**src/rtl/toggle_pkg.sv**
```systemverilog
// toggle_pkg: shared constants for the toggle counter.
//   DEFAULT_WIDTH : default counter width in bits
//   DIR_UP/DIR_DN : values of the 'up' direction input
package toggle_pkg;
    localparam int   DEFAULT_WIDTH = 4;
    localparam logic DIR_UP        = 1'b1;
    localparam logic DIR_DN        = 1'b0;
endpackage : toggle_pkg

```
**src/rtl/t_flip_cell.sv**
```systemverilog
// t_flip_cell: one-bit T flip-flop storage cell.
//   clk : clock, rising edge
//   rst : asynchronous active-low reset, clears q
//   t   : toggle request; q inverts on the edge when t=1
//   q   : stored bit
module t_flip_cell (
    input  logic clk,
    input  logic rst,
    input  logic t,
    output logic q
);

    always_ff @(posedge clk or negedge rst) begin
        if (!rst) begin
            q <= 1'b0;
        end else if (t) begin
            q <= ~q;
        end
    end

endmodule : t_flip_cell

```
**src/rtl/toggle_counter.sv**
```systemverilog
// toggle_counter: modulo (0..mod_max) up/down counter built from T cells.
//   clk     : clock, rising edge
//   rst     : asynchronous active-low reset (q=0, ovf=0, t=0, tc=0)
//   en      : count one step this clock
//   up      : direction, DIR_UP counts up, DIR_DN counts down
//   load    : synchronous load of din (clamped to mod_max), beats en
//   din     : load value
//   mod_max : terminal value of the count range
//   clr_ovf : synchronous clear of ovf (a wrap in the same cycle wins)
//   q       : registered count
//   t       : per-bit toggle vector, q_next ^ q
//   tc      : combinational terminal count (a wrap happens on this edge)
//   ovf     : sticky wrap flag
module toggle_counter
    import toggle_pkg::*;
#(
    parameter int WIDTH = DEFAULT_WIDTH
) (
    input  logic             clk,
    input  logic             rst,
    input  logic             en,
    input  logic             up,
    input  logic             load,
    input  logic [WIDTH-1:0] din,
    input  logic [WIDTH-1:0] mod_max,
    input  logic             clr_ovf,
    output logic [WIDTH-1:0] q,
    output logic [WIDTH-1:0] t,
    output logic             tc,
    output logic             ovf
);

    localparam logic [WIDTH-1:0] ONE = {{(WIDTH-1){1'b0}}, 1'b1};

    logic [WIDTH-1:0] q_next;
    logic             wrap;

    // Next-state selection; the count itself only moves through toggles.
    always_comb begin
        q_next = q;
        wrap   = 1'b0;
        if (load) begin
            q_next = (din > mod_max) ? mod_max : din;
        end else if (en) begin
            if (up == DIR_UP) begin
                // q above a shrunken mod_max also wraps to 0.
                if (q >= mod_max) begin
                    q_next = '0;
                    wrap   = 1'b1;
                end else begin
                    q_next = q + ONE;
                end
            end else begin
                if (q == '0) begin
                    q_next = mod_max;
                    wrap   = 1'b1;
                end else if (q > mod_max) begin
                    // Re-range into 0..mod_max; not counted as a wrap.
                    q_next = mod_max;
                end else begin
                    q_next = q - ONE;
                end
            end
        end
    end

    // Gating with rst keeps t and tc at 0 during reset regardless of inputs.
    assign t  = rst ? (q_next ^ q) : '0;
    assign tc = rst & wrap;

    for (genvar i = 0; i < WIDTH; i++) begin : g_cell
        t_flip_cell u_cell (
            .clk (clk),
            .rst (rst),
            .t   (t[i]),
            .q   (q[i])
        );
    end

    always_ff @(posedge clk or negedge rst) begin
        if (!rst) begin
            ovf <= 1'b0;
        end else if (wrap) begin
            ovf <= 1'b1;
        end else if (clr_ovf) begin
            ovf <= 1'b0;
        end
    end

endmodule : toggle_counter

```
**config.mk**
```make
export PLATFORM = asap7
export DESIGN_NAME = toggle_counter
export DESIGN_NICKNAME = d
export VERILOG_FILES = /design/src/rtl/toggle_pkg.sv /design/src/rtl/t_flip_cell.sv /design/src/rtl/toggle_counter.sv
export SDC_FILE = /design/constraint.sdc
export NUM_CORES = 1
export LEC_CHECK = 0
export BUFFER_PORTS_ARGS = -buffer_cell BUFx3_ASAP7_75t_R
export CORE_UTILIZATION = 40
export CORNER = BC
export DETAILED_ROUTE_END_ITERATION = 8
export SLEW_MARGIN = 20
export SYNTH_ARGS = -nofsm -noshare
export SYNTH_HDL_FRONTEND = slang
export SYNTH_SLANG_ARGS = --single-unit
```
**constraint.sdc**
```tcl
# times in ps, capacitances in fF
create_clock -name clk -period 275 [get_ports clk]
set_input_delay 27.5 -clock clk [delete_from_list [all_inputs] [get_ports clk]]
set_output_delay 27.5 -clock clk [all_outputs]
set_load 1 [all_outputs]
```
# Yosys cells after proc, flatten, opt, wreduce, memory -nomap -nowiden
# Cells that the tools add are included.
[totals]
regBits = 5
latchBits = 0
mem_bits_rw = 0
romBits = 0
out_inout_bits = 10
word_cells = 33
mem_count = 0
[op_classes]
add_sub_neg = 2
mul = 0
div = 0
n_lt_le_gt_ge = 3
eq_ne = 0
shifts = 0
muxes = 15
bitwise_logic = 6
n_reduce_logical = 2
[ops]
columns = ["operator", "count"]
rows = [
  ["$mux W4", 8],
  ["$gt A4 B4 Y1", 2],
  ["$mux W1", 7],
  ["$add A4 B1 Y4 const B", 1],
  ["$ge A4 B4 Y1", 1],
  ["$logic_not A4 Y1", 1],
  ["$not A1 Y1", 4],
  ["$sub A4 B1 Y4 const B", 1],
  ["$xor A4 B4 Y4", 1],
  ["$reduce_bool A2 Y1", 1],
  ["$and A1 B1 Y1", 1],
]

# Longest topological paths before layout
# Gate-level depths: netlist (run 1).
[depth]
depth_word = 8
mapped_depth = 9

# Cells and area by module
# From an unflattened synthesis (run 1), not the netlist that was laid out.
[unflattened]
cells_unflattened = 126
area_unflattened_um2 = 14.580
[modules_own_cells]
columns = ["module", "n_inst", "cells_per_inst", "area_each_um2", "seq_area_each_um2"]
rows = [
  ["toggle_counter", 1, 110, 12.014, 0.379],
  ["t_flip_cell", 4, 4, 0.642, 0.379],
]

# Worst setup path before layout (run 1)
# OpenSTA, ideal clock, no wires.
[synth_path]
kind = "register -> output"
startpoint = "register g_cell[3].u_cell.q"
endpoint = "output port t[2]"
arrival_ps = 227.3
t_required_ps = 247.5
setup_slack_ps = 20.2
path_stages_with_launch = 10
n_path_buf = 2
path_cell_list = "DFFASRHQNx1 BUFx6f AO211x2 AND4x2 OA31x2 OAI22x1 AO221x1 AND4x1 AO21x2 BUFx2"
[synth_via]
elab_chain_cells = 8
[synth_lines]
columns = ["item", "line_no", "text"]
rows = [
  ["start: declaration", "t_flip_cell.sv:10", "output logic q"],
  ["start signal: assignment", "t_flip_cell.sv:17", "q <= ~q;"],
  ["$gt A4 B4 Y1", "toggle_counter.sv:57", "end else if (q > mod_max) begin"],
  ["$mux W4", "toggle_counter.sv:57", ""],
  ["$mux W4", "toggle_counter.sv:54", "if (q == '0) begin"],
  ["$mux W4 *", "toggle_counter.sv:45", "if (up == DIR_UP) begin"],
  ["$mux W4 *", "toggle_counter.sv:44", "end else if (en) begin"],
  ["$mux W4 *", "toggle_counter.sv:42", "if (load) begin"],
  ["$xor A4 B4 Y4 *", "toggle_counter.sv:68", "assign t = rst ? (q_next ^ q) : '0;"],
  ["$mux W4 *", "toggle_counter.sv:68", ""],
  ["end: declaration", "toggle_counter.sv:28", "output logic [WIDTH-1:0] t,"],
]
# Every way passes the cells marked *; elsewhere a longest branch is shown, timed or not.

# Worst setup path after layout (run 1)
[layout_path]
startpoint = "register g_cell[3].u_cell.q"
endpoint = "output port t[3]"
[layout_via]
elab_chain_cells = 8
[layout_lines]
columns = ["item", "line_no"]
rows = [
  ["$sub A4 B1 Y4 / $gt A4 B4 Y1 (equally long branches)", "toggle_counter.sv:61, toggle_counter.sv:57"],
  ["$mux W4", "toggle_counter.sv:57"],
  ["$mux W4", "toggle_counter.sv:54"],
  ["$mux W4", "toggle_counter.sv:45"],
  ["$mux W4", "toggle_counter.sv:44"],
  ["$mux W4", "toggle_counter.sv:42"],
  ["$xor A4 B4 Y4 *", "toggle_counter.sv:68"],
  ["$mux W4 *", "toggle_counter.sv:68"],
]
# Marks and branches as above.

==> flow_metrics.env, run 1 <==
export IMPL_drt_wirelength_per_cell_um=1.55
export IMPL_max_cap_violations=0
export IMPL_cp_start_kind="register"
export IMPL_fin_ws_ps=-6.08
export IMPL_htreeDepth=1
export IMPL_crit_arrival_ps=254
export IMPL_worst_path_max_fanout=5
export IMPL_fin_hold_ws_ps=13.7
export IMPL_initial_core_util_pct=41.6
export IMPL_reg2reg_from="g_cell[3].u_cell.q$_DFFE_PN0P_"
export IMPL_avgSynthCellArea_um2=0.117
export IMPL_final_period_utilization_pct=102
export IMPL_slew_headroom_pct=84.7
export IMPL_grt_busiest_layer="M2"
export IMPL_path_class="reg2out"
export IMPL_clkTransAtPathRegs_ps=9
export IMPL_peakVddDrop_v=0.00338
export IMPL_synth_cell_types=38
export IMPL_fmax_mhz=3560
export IMPL_drive_gt1_share_pct=54.1
export IMPL_cts_resized=0
export IMPL_hold_class="in2async"
export IMPL_antenna_cells=0
export IMPL_firstDrtPassIters=2
export IMPL_seq_area_um2=1.90
export IMPL_m2_length_um=122
export IMPL_viasPerCell=6.20
export IMPL_cts_buffer_depth=2
export IMPL_fillers=203
export IMPL_core_area_um2=35.9
export IMPL_reg2reg_slack_ps=48
export IMPL_min_period_ps=281
export IMPL_rsz0062_at_grt="yes"
export IMPL_final_cell_mix="36 x BUFx3, 15 x INVx1, 10 x AND2x2"
export IMPL_pwr_share_seq_pct=15.0
export IMPL_dieArea_um2=65.8
export IMPL_pre_cts_slack_ps=14.4
export IMPL_reg2reg_depth=8
export IMPL_gr_total_overflow=0
export IMPL_syn_inst=128
export IMPL_dieHeight_um=8.11
export IMPL_grt_pass1_vias=1220
export IMPL_yosysWarnings=1
export IMPL_fin_tns_setup_ps=-20.3
export IMPL_final_common_cell="BUFx3"
export IMPL_setup_viol=4
export IMPL_die_w_um=8.11
export IMPL_p_clk_share_pct=13.6
export IMPL_required_ps=248
export IMPL_worstReg2RegEnd="g_cell[3].u_cell.q$_DFFE_PN0P_"
export IMPL_placed_area_um2=17.4
export IMPL_syn_area_um2=14.9
export IMPL_drc_errors=0
export IMPL_num_rows=22
export IMPL_use_m2_pct=13.5
export IMPL_placed_cells=188
export IMPL_cts_tree="built"
export IMPL_finalNonFillerCells=203
export IMPL_p_int_uw=136
export IMPL_grt_max_degree=11
export IMPL_dp_hpwl_um=247
export IMPL_route_m3_wl_um=153
export IMPL_ys_flop_type="DFFASRHQNx1"
export IMPL_use_m3_pct=12.7
export IMPL_power_switching_uw=92.7
export IMPL_clockRootBuffer="BUFx2"
export IMPL_async_reset_ff_share_pct=100
export IMPL_status="finished with violations"
export IMPL_leakage_uw=0.0108
export IMPL_finalMaxSlewViolations=0
export IMPL_grt_use_total_pct=6.20
export IMPL_grt_pass1_wl_um=527
export IMPL_syn2layout_area_growth_pct=25.6
export IMPL_nNetsFinal=174
export IMPL_drt_iter0_drc=18
export IMPL_use_m4_pct=2.31
export IMPL_power_density_nw_per_um2=12200
export IMPL_seq_area_frac_synth_pct=12.7
export IMPL_vias=1258
export IMPL_pwr_share_comb_pct=71.4
export IMPL_skew_ps=0.917
export IMPL_switching_share_pct=40.5
export IMPL_multi_input_area_um2=10.8
export IMPL_fin_area_um2=18.8
export IMPL_finalWirelength_um=314
export IMPL_finalHoldViolCount=0
export IMPL_port_buffers=23
export IMPL_violations="negative setup slack"
export IMPL_cts_sinks=5
export IMPL_crit_path_end_kind="output pin"
export IMPL_final_antenna_net_count=0
export IMPL_gp_congestion=0.484
export IMPL_ys_seq_elements=5
export IMPL_wl_m4_um=28
export IMPL_clock_latency_ps=27
export IMPL_ioPinCount=24
export IMPL_worst_slew_pin_slew_ps=49.0
export IMPL_numCtsBuffers=3
-- final cells by class --
| type | instances | share of cell area (%) |
|---|---|---|
| clock buffer | 4 | 1.55 |
| inverter | 17 | 4.12 |
| multi-input combinational | 89 | 57.5 |
| sequential | 5 | 10.1 |
| tap | 44 | 6.84 |
| tie | 5 | 1.17 |
| timing repair buffer | 39 | 18.7 |
-- routing by layer --
layer  vias up  part of all wire, %
M7           -                    0
M6           0                    0
M5           0                  3.2
M4          11                  8.9
M3          72                   49
M2         679                   39
M1         496                    -
-- critical path: stages, from the launching register on --
cell	delay [ps]
DFFASRHQNx1	55
BUFx3	21
BUFx6f	12
XNOR2x2	23
OR4x1	26
OA211x2	28
AO21x1	17
AO21x1	15
OA21x2	16
BUFx3	12
-- state kept, by name (all words and copies together), names as in the netlist --
signal	cells
g_cell.u_cell.q	4
ovf	1
-- power groups by stage --
stage	clock (µW)	sequential, µW	combinational (µW)
after floorplan	0	31.8	132
after global placement	0	37.8	145
after detailed placement	0	37.8	145
after CTS	31.5	34.4	163
after global routing	32.9	34.9	170
final	31.2	34.4	163
-- logic make-up (layout without fill, tap and decap cells) --
family | after synthesis | after routing | synth area share (%)
and+or+nand+nor | 40 | 40 | 26.9
DFF | 5 | 5 | 12.7
AOI/OAI and AO/OA | 42 | 42 | 37.8
buffers and inverters | 33 | 60 | 14.8
xor gates and xnor gates | 7 | 7 | 7.51
other | 1 | 5 | 0.293
-- synth_stat cells, types with 4 or more instances --
| cell type | count | area (µm²) |
|---|---|---|
| INVx1 | 15 | 0.656 |
| AO21x1 | 6 | 0.525 |
| DFFASRHQNx1 | 5 | 1.90 |
| NAND2x1 | 8 | 0.700 |
| OA21x2 | 9 | 0.919 |
| OR3x1 | 6 | 0.525 |
| BUFx2 | 9 | 0.656 |
| XNOR2x2 | 4 | 0.642 |
| NOR2x1 | 4 | 0.350 |
| AND2x2 | 10 | 0.875 |
-- how the worst max path moves through the flow --
stage,startpoint,endpoint,slack [ps],cells after the start
floorplan,g_cell[3].u_cell.q$_DFFE_PN0P_,t[2],20,9
global placement,g_cell[3].u_cell.q$_DFFE_PN0P_,t[1],15,9
finish,g_cell[3].u_cell.q$_DFFE_PN0P_,t[3],-6,9
global route,g_cell[3].u_cell.q$_DFFE_PN0P_,t[3],-14,8
CTS,g_cell[3].u_cell.q$_DFFE_PN0P_,t[1],-8,9
detailed placement,g_cell[0].u_cell.q$_DFFE_PN0P_,t[3],14,8
-- stage by stage --
stage,power (µW),utilization (%)
final,229,52.2
after global routing,238,52.2
after CTS,229,52.2
after detailed placement,183,48.5
after global placement,182,48.5
after floorplan,164,-
-- timing repair --
| item | in CTS | in global routing |
|---|---|---|
| endpoints found under the hold margin | 5 | 0 |
| hold buffers | 1 | 0 |
| pin swaps | 14 | 6 |
| endpoints found under the setup margin | 4 | 4 |
| setup buffers | 10 | 0 |
Power figures use the tool's default switching activity.
==> run 2: changes to the inputs <==
==> constraint.sdc (replaced) <==
# times in ps, capacitances in fF
create_clock -name clk -period 275 [get_ports clk]
set_input_delay 27.5 -clock clk [delete_from_list [all_inputs] [get_ports clk]]
set_output_delay 27.5 -clock clk [all_outputs]
set_load 2 [all_outputs]
==> run 2 against run 1 <==
Against the previous run:
- the flow still finishes with violations (negative setup slack)
- final area increased by 0.47%
- routed wire length increased by 0.32%
- core utilization increased by 0.24 points
- worst setup slack got worse by 1.2 ps
- non-clock buffer count increased by 1
- maximum frequency decreased by 0.44%
- sequential cell count unchanged
- clock skew increased by 0.12 ps
- global-route usage unchanged
- register-to-register slack got worse by 6 ps
- critical path type unchanged
==> flow_metrics.env, run 2 (synthesis gave the netlist of run 1 again) <==
export IMPL_grt_pass1_vias=1235
export IMPL_cts_tree="built"
export IMPL_largest_reg_flops=4
export IMPL_cts_sinks=5
export IMPL_peakVddDrop_v=0.00349
export IMPL_fin_ws_ps=-7.33
export IMPL_path_class="reg2out"
export IMPL_reg_largest_list="g_cell.u_cell.q (4), ovf (1)"
export IMPL_power_density_nw_per_um2=12400
export IMPL_dieHeight_um=8.11
export IMPL_reg2reg_slack_ps=41
export IMPL_reg2reg_from="g_cell[3].u_cell.q$_DFFE_PN0P_"
export IMPL_htreeDepth=1
export IMPL_required_ps=248
export IMPL_grt_use_total_pct=6.20
export IMPL_grt_pass1_wl_um=527
export IMPL_drive_gt1_share_pct=54.4
export IMPL_crit_path_end_kind="output pin"
export IMPL_firstDrtPassIters=2
export IMPL_drc_errors=0
export IMPL_final_period_utilization_pct=103
export IMPL_fmax_mhz=3540
export IMPL_final_cell_mix="37 x BUFx3, 15 x INVx1, 10 x AND2x2"
export IMPL_dp_hpwl_um=250
export IMPL_clock_latency_ps=27
export IMPL_worst_slew_pin_slew_ps=48.1
export IMPL_route_m3_wl_um=158
export IMPL_worstReg2RegEnd="g_cell[0].u_cell.q$_DFFE_PN0P_"
export IMPL_reg2reg_depth=8
export IMPL_pre_cts_slack_ps=13.5
export IMPL_final_antenna_net_count=0
export IMPL_gr_total_overflow=0
export IMPL_rsz0062_at_grt="yes"
export IMPL_gp_congestion=0.484
export IMPL_viasPerCell=6.00
export IMPL_wl_m4_um=24
export IMPL_dieArea_um2=65.8
export IMPL_finalWirelength_um=315
export IMPL_slew_headroom_pct=85.0
export IMPL_m2_length_um=121
export IMPL_clkTransAtPathRegs_ps=10
export IMPL_clockRootBuffer="BUFx2"
export IMPL_cts_buffer_depth=2
export IMPL_grt_max_degree=11
export IMPL_numCtsBuffers=3
export IMPL_syn2layout_area_growth_pct=26.2
export IMPL_min_period_ps=282
export IMPL_setup_viol=4
export IMPL_cp_start_kind="register"
export IMPL_die_w_um=8.11
export IMPL_vias=1225
export IMPL_fin_hold_ws_ps=13.4
export IMPL_worst_path_max_fanout=5
export IMPL_initial_core_util_pct=41.6
export IMPL_violations="negative setup slack"
export IMPL_finalMaxSlewViolations=0
export IMPL_hold_class="in2async"
export IMPL_crit_arrival_ps=255
export IMPL_cp_endpoint="t[2]"
export IMPL_final_util_pct=52.5
export IMPL_port_buffers=23
export IMPL_max_cap_violations=0
export IMPL_cts_resized=0
export IMPL_drt_iter0_drc=22
export IMPL_skew_ps=1.04
export IMPL_drt_wirelength_per_cell_um=1.54
export IMPL_leakage_uw=0.0109
export IMPL_num_rows=22
export IMPL_nNetsFinal=175
export IMPL_cp_startpoint="g_cell[3].u_cell.q$_DFFE_PN0P_"
export IMPL_ioPinCount=24
export IMPL_status="finished with violations"
export IMPL_top_register="g_cell.u_cell.q"
export IMPL_core_area_um2=35.9
export IMPL_antenna_cells=0
export IMPL_finalHoldViolCount=0
export IMPL_final_common_cell="BUFx3"
## run 2: changes by cell type in the layout (fill, tap and decap cells not counted)
cell,before,now
BUFx3,36,37
## run 2: where the power goes
group	internal, µW	total, µW	switching [µW]
combinational	89.8	168	77.7
clock	19.1	31.4	12.3
sequential	28.5	34.4	5.96
## run 2: what timing repair did
item | CTS | global route
hold endpoints to repair | 5 | 0
endpoints found under the setup margin | 4 | 4
hold buffers | 1 | 0
pin swaps | 18 | 7
setup buffers | 11 | 0
## run 2: area by class of cell
cell class                      instances  area [µm²]
Tap cell                               44        1.28
Timing Repair Buffer                   40        3.60
Fill cell                             220        17.1
Clock buffer                            4       0.292
Inverter                               17       0.773
Sequential cell                         5        1.90
Multi-Input combinational cell         89        10.8
Tie cell                                5       0.219
## run 2: metrics by stage
step	area, µm²	power, µW	std cells	setup TNS, ps
final	18.9	233	204	-26.0
after global routing	18.9	242	204	-51.7
after CTS	18.9	234	204	-31.5
after floorplan	15.1	167	132	0
after global placement	17.4	185	188	0
after detailed placement	17.4	186	188	0
## run 2: worst min path at each step
stage / slack, ps / end / startpoint / cells past startpoint
after global routing: 13 / ovf$_DFFE_PN0P_ / rst / 2
after floorplan: 11 / g_cell[0].u_cell.q$_DFFE_PN0P_ / rst / 0
after global placement: 32 / g_cell[3].u_cell.q$_DFFE_PN0P_ / rst / 1
after CTS: 13 / g_cell[3].u_cell.q$_DFFE_PN0P_ / rst / 2
final: 13 / ovf$_DFFE_PN0P_ / rst / 2
after detailed placement: 32 / g_cell[3].u_cell.q$_DFFE_PN0P_ / rst / 1
## run 2: layer usage
metal	vias to the layer above	global-route usage, %	share of wire [%]
M5	0	1.51	3.2
M7	-	0	0
M2	657	13.2	38
M3	59	13.1	50
M1	498	-	-
M4	11	2.31	7.6
M6	0	0	0
## run 2: worst max-delay path, stage by stage (launching register included)
cell and delay, ps:
DFFASRHQNx1 55, AO211x2 29, AND4x2 33, OA31x2 30
OAI22x1 11, AO221x1 25, AND4x1 13, AO21x2 17
BUFx3 13
==> run 3: changes to the inputs <==
--- a/config.mk
+++ b/config.mk
@@ -9,7 +9,6 @@
 export CORE_UTILIZATION = 40
 export CORNER = BC
 export DETAILED_ROUTE_END_ITERATION = 8
-export SLEW_MARGIN = 20
 export SYNTH_ARGS = -nofsm -noshare
 export SYNTH_HDL_FRONTEND = slang
 export SYNTH_SLANG_ARGS = --single-unit
==> constraint.sdc (replaced) <==
# times in ps, capacitances in fF
create_clock -name clk -period 275 [get_ports clk]
set_input_delay 27.5 -clock clk [delete_from_list [all_inputs] [get_ports clk]]
set_output_delay 27.5 -clock clk [all_outputs]
set_load 0.5 [all_outputs]
==> run 3 against run 2 <==
Against the previous run:
- the flow still finishes with violations (negative setup slack)
- sequential power hardly changed
- non-clock buffer count stayed put
- core utilization is 0.16 points lower
- hold slack hardly changed
- via count is 1.1% higher
- global-route usage hardly changed
- sequential cell count stayed put
- total power is 2.5% lower
- critical path depth is 1 higher
- combinational power is 4% lower
- final area is 0.31% lower
- critical path type unchanged
- largest cell class unchanged
==> flow_metrics.env, run 3 (synthesis gave the netlist of run 1 again) <==
export IMPL_status="finished with violations"
export IMPL_violations="negative setup slack"
export IMPL_num_rows=22
export IMPL_required_ps=248
export IMPL_cp_start_kind="register"
export IMPL_firstDrtPassIters=2
export IMPL_skew_ps=1.08
export IMPL_reg2reg_depth=8
export IMPL_dp_hpwl_um=251
export IMPL_drive_gt1_share_pct=54.4
export IMPL_placed_cells=188
export IMPL_drt_wirelength_per_cell_um=1.54
export IMPL_fin_ws_ps=-6.26
export IMPL_cp_startpoint="g_cell[3].u_cell.q$_DFFE_PN0P_"
export IMPL_peakVddDrop_v=0.00303
export IMPL_fin_area_um2=18.8
export IMPL_drt_iter0_drc=24
export IMPL_antenna_cells=0
export IMPL_clockRootBuffer="BUFx2"
export IMPL_cts_tree="built"
export IMPL_top_register="g_cell.u_cell.q"
export IMPL_setup_viol=4
export IMPL_grt_use_total_pct=6.22
export IMPL_viasPerCell=6.07
export IMPL_final_cell_mix="38 x BUFx3, 15 x INVx1, 10 x AND2x2"
export IMPL_reg2reg_slack_ps=43
export IMPL_final_antenna_net_count=0
export IMPL_worstReg2RegEnd="g_cell[0].u_cell.q$_DFFE_PN0P_"
export IMPL_reg_largest_list="g_cell.u_cell.q (4), ovf (1)"
export IMPL_htreeDepth=1
export IMPL_dieArea_um2=65.8
export IMPL_numCtsBuffers=3
export IMPL_final_period_utilization_pct=102
export IMPL_cts_buffer_depth=2
export IMPL_cts_sinks=5
export IMPL_core_area_um2=35.9
export IMPL_dieHeight_um=8.11
export IMPL_pre_cts_slack_ps=14.1
export IMPL_drc_errors=0
export IMPL_crit_path_end_kind="output pin"
export IMPL_rsz0062_at_grt="yes"
export IMPL_die_w_um=8.11
export IMPL_nNetsFinal=175
export IMPL_final_common_cell="BUFx3"
export IMPL_power_density_nw_per_um2=12100
export IMPL_leakage_uw=0.0108
export IMPL_worst_slew_pin_slew_ps=48.0
export IMPL_fmax_mhz=3560
export IMPL_finalHoldViolCount=0
export IMPL_largest_reg_flops=4
export IMPL_hold_class="in2async"
export IMPL_finalWirelength_um=314
export IMPL_placed_area_um2=17.4
export IMPL_port_buffers=23
export IMPL_reg2reg_from="g_cell[3].u_cell.q$_DFFE_PN0P_"
export IMPL_min_period_ps=281
export IMPL_clkTransAtPathRegs_ps=9
export IMPL_worst_path_max_fanout=5
export IMPL_grt_pass1_vias=1225
export IMPL_ioPinCount=24
export IMPL_cp_endpoint="t[3]"
export IMPL_crit_arrival_ps=254
export IMPL_path_class="reg2out"
export IMPL_max_cap_violations=0
export IMPL_gr_total_overflow=0
export IMPL_initial_core_util_pct=41.6
export IMPL_grt_pass1_wl_um=528
export IMPL_finalNonFillerCells=204
export IMPL_grt_max_degree=11
export IMPL_finalMaxSlewViolations=0
export IMPL_vias=1239
export IMPL_syn2layout_area_growth_pct=25.8
export IMPL_gp_congestion=0.484
export IMPL_clock_latency_ps=27
export IMPL_slew_headroom_pct=85.0
export IMPL_cts_resized=0
==> run 3: cell count changes in the layout (fill, tap and decap cells not counted) <==
| cell | change |
|---|---|
| BUFx3 | +1 |
| BUFx6f | -1 |
==> run 3: what timing repair did <==
item,in CTS,in global routing
setup buffers,11,0
hold endpoints to repair,5,0
hold buffers,1,0
gates cloned,0,0
pin swaps,12,6
setup endpoints to repair,4,4
==> run 3: worst min path at each step <==
stage | slack, ps | endpoint | cells after the start
floorplan | 11 | g_cell[0].u_cell.q$_DFFE_PN0P_ | 0
global placement | 32 | g_cell[3].u_cell.q$_DFFE_PN0P_ | 1
detailed placement | 32 | g_cell[3].u_cell.q$_DFFE_PN0P_ | 1
CTS | 14 | g_cell[3].u_cell.q$_DFFE_PN0P_ | 2
global route | 13 | ovf$_DFFE_PN0P_ | 2
finish | 13 | ovf$_DFFE_PN0P_ | 2
==> run 3: metal layers <==
layer | wire length [µm] | vias up | share of wire [%] | global-route usage, %
M1 | - | 498 | - | -
M2 | 121 | 671 | 39 | 13.4
M3 | 158 | 61 | 50 | 13.3
M4 | 26 | 9 | 8.3 | 2.12
M5 | 7 | 0 | 2.2 | 1.31
M6 | 0 | 0 | 0 | 0
M7 | 0 | - | 0 | 0
==> run 3: final cells by class <==
type                    count  area [µm²]
fillers                   216        17.1
multi-input cells          89        10.8
repair buffers             40        3.54
flip-flops and latches      5        1.90
well taps                  44        1.28
inverters                  17       0.773
clock buffers               4       0.292
tie cells                   5       0.219
==> run 3: through the flow <==
step                TNS (ps)  util, %  hold WS (ps)  total power (µW)
finish                 -17.4     52.3          13.4               228
global route           -47.3     52.3          13.0               236
CTS                    -26.8     52.3          13.6               228
detailed placement         0     48.5          32.1               182
global placement           0     48.5          32.1               181
floorplan                  0        -          10.6               162
==> run 3: report_power, final <==
part	total [µW]	leakage, µW	internal (µW)	switching (µW)
Combinational	162	0.00999	89.0	73.1
Sequential	34.5	0.000587	28.5	5.96
Clock	31.0	0.000174	19.1	12.0
Total	228	0.0108	137	91.0
==> run 3: critical path, stage by stage, from the launching register on <==
cell and delay (ps):
DFFASRHQNx1 54, BUFx3 21, BUFx3 13, XNOR2x2 23, OR4x1 26, OA211x2 28, AO21x1 17, AO21x1 16
OA21x2 16, BUFx3 12
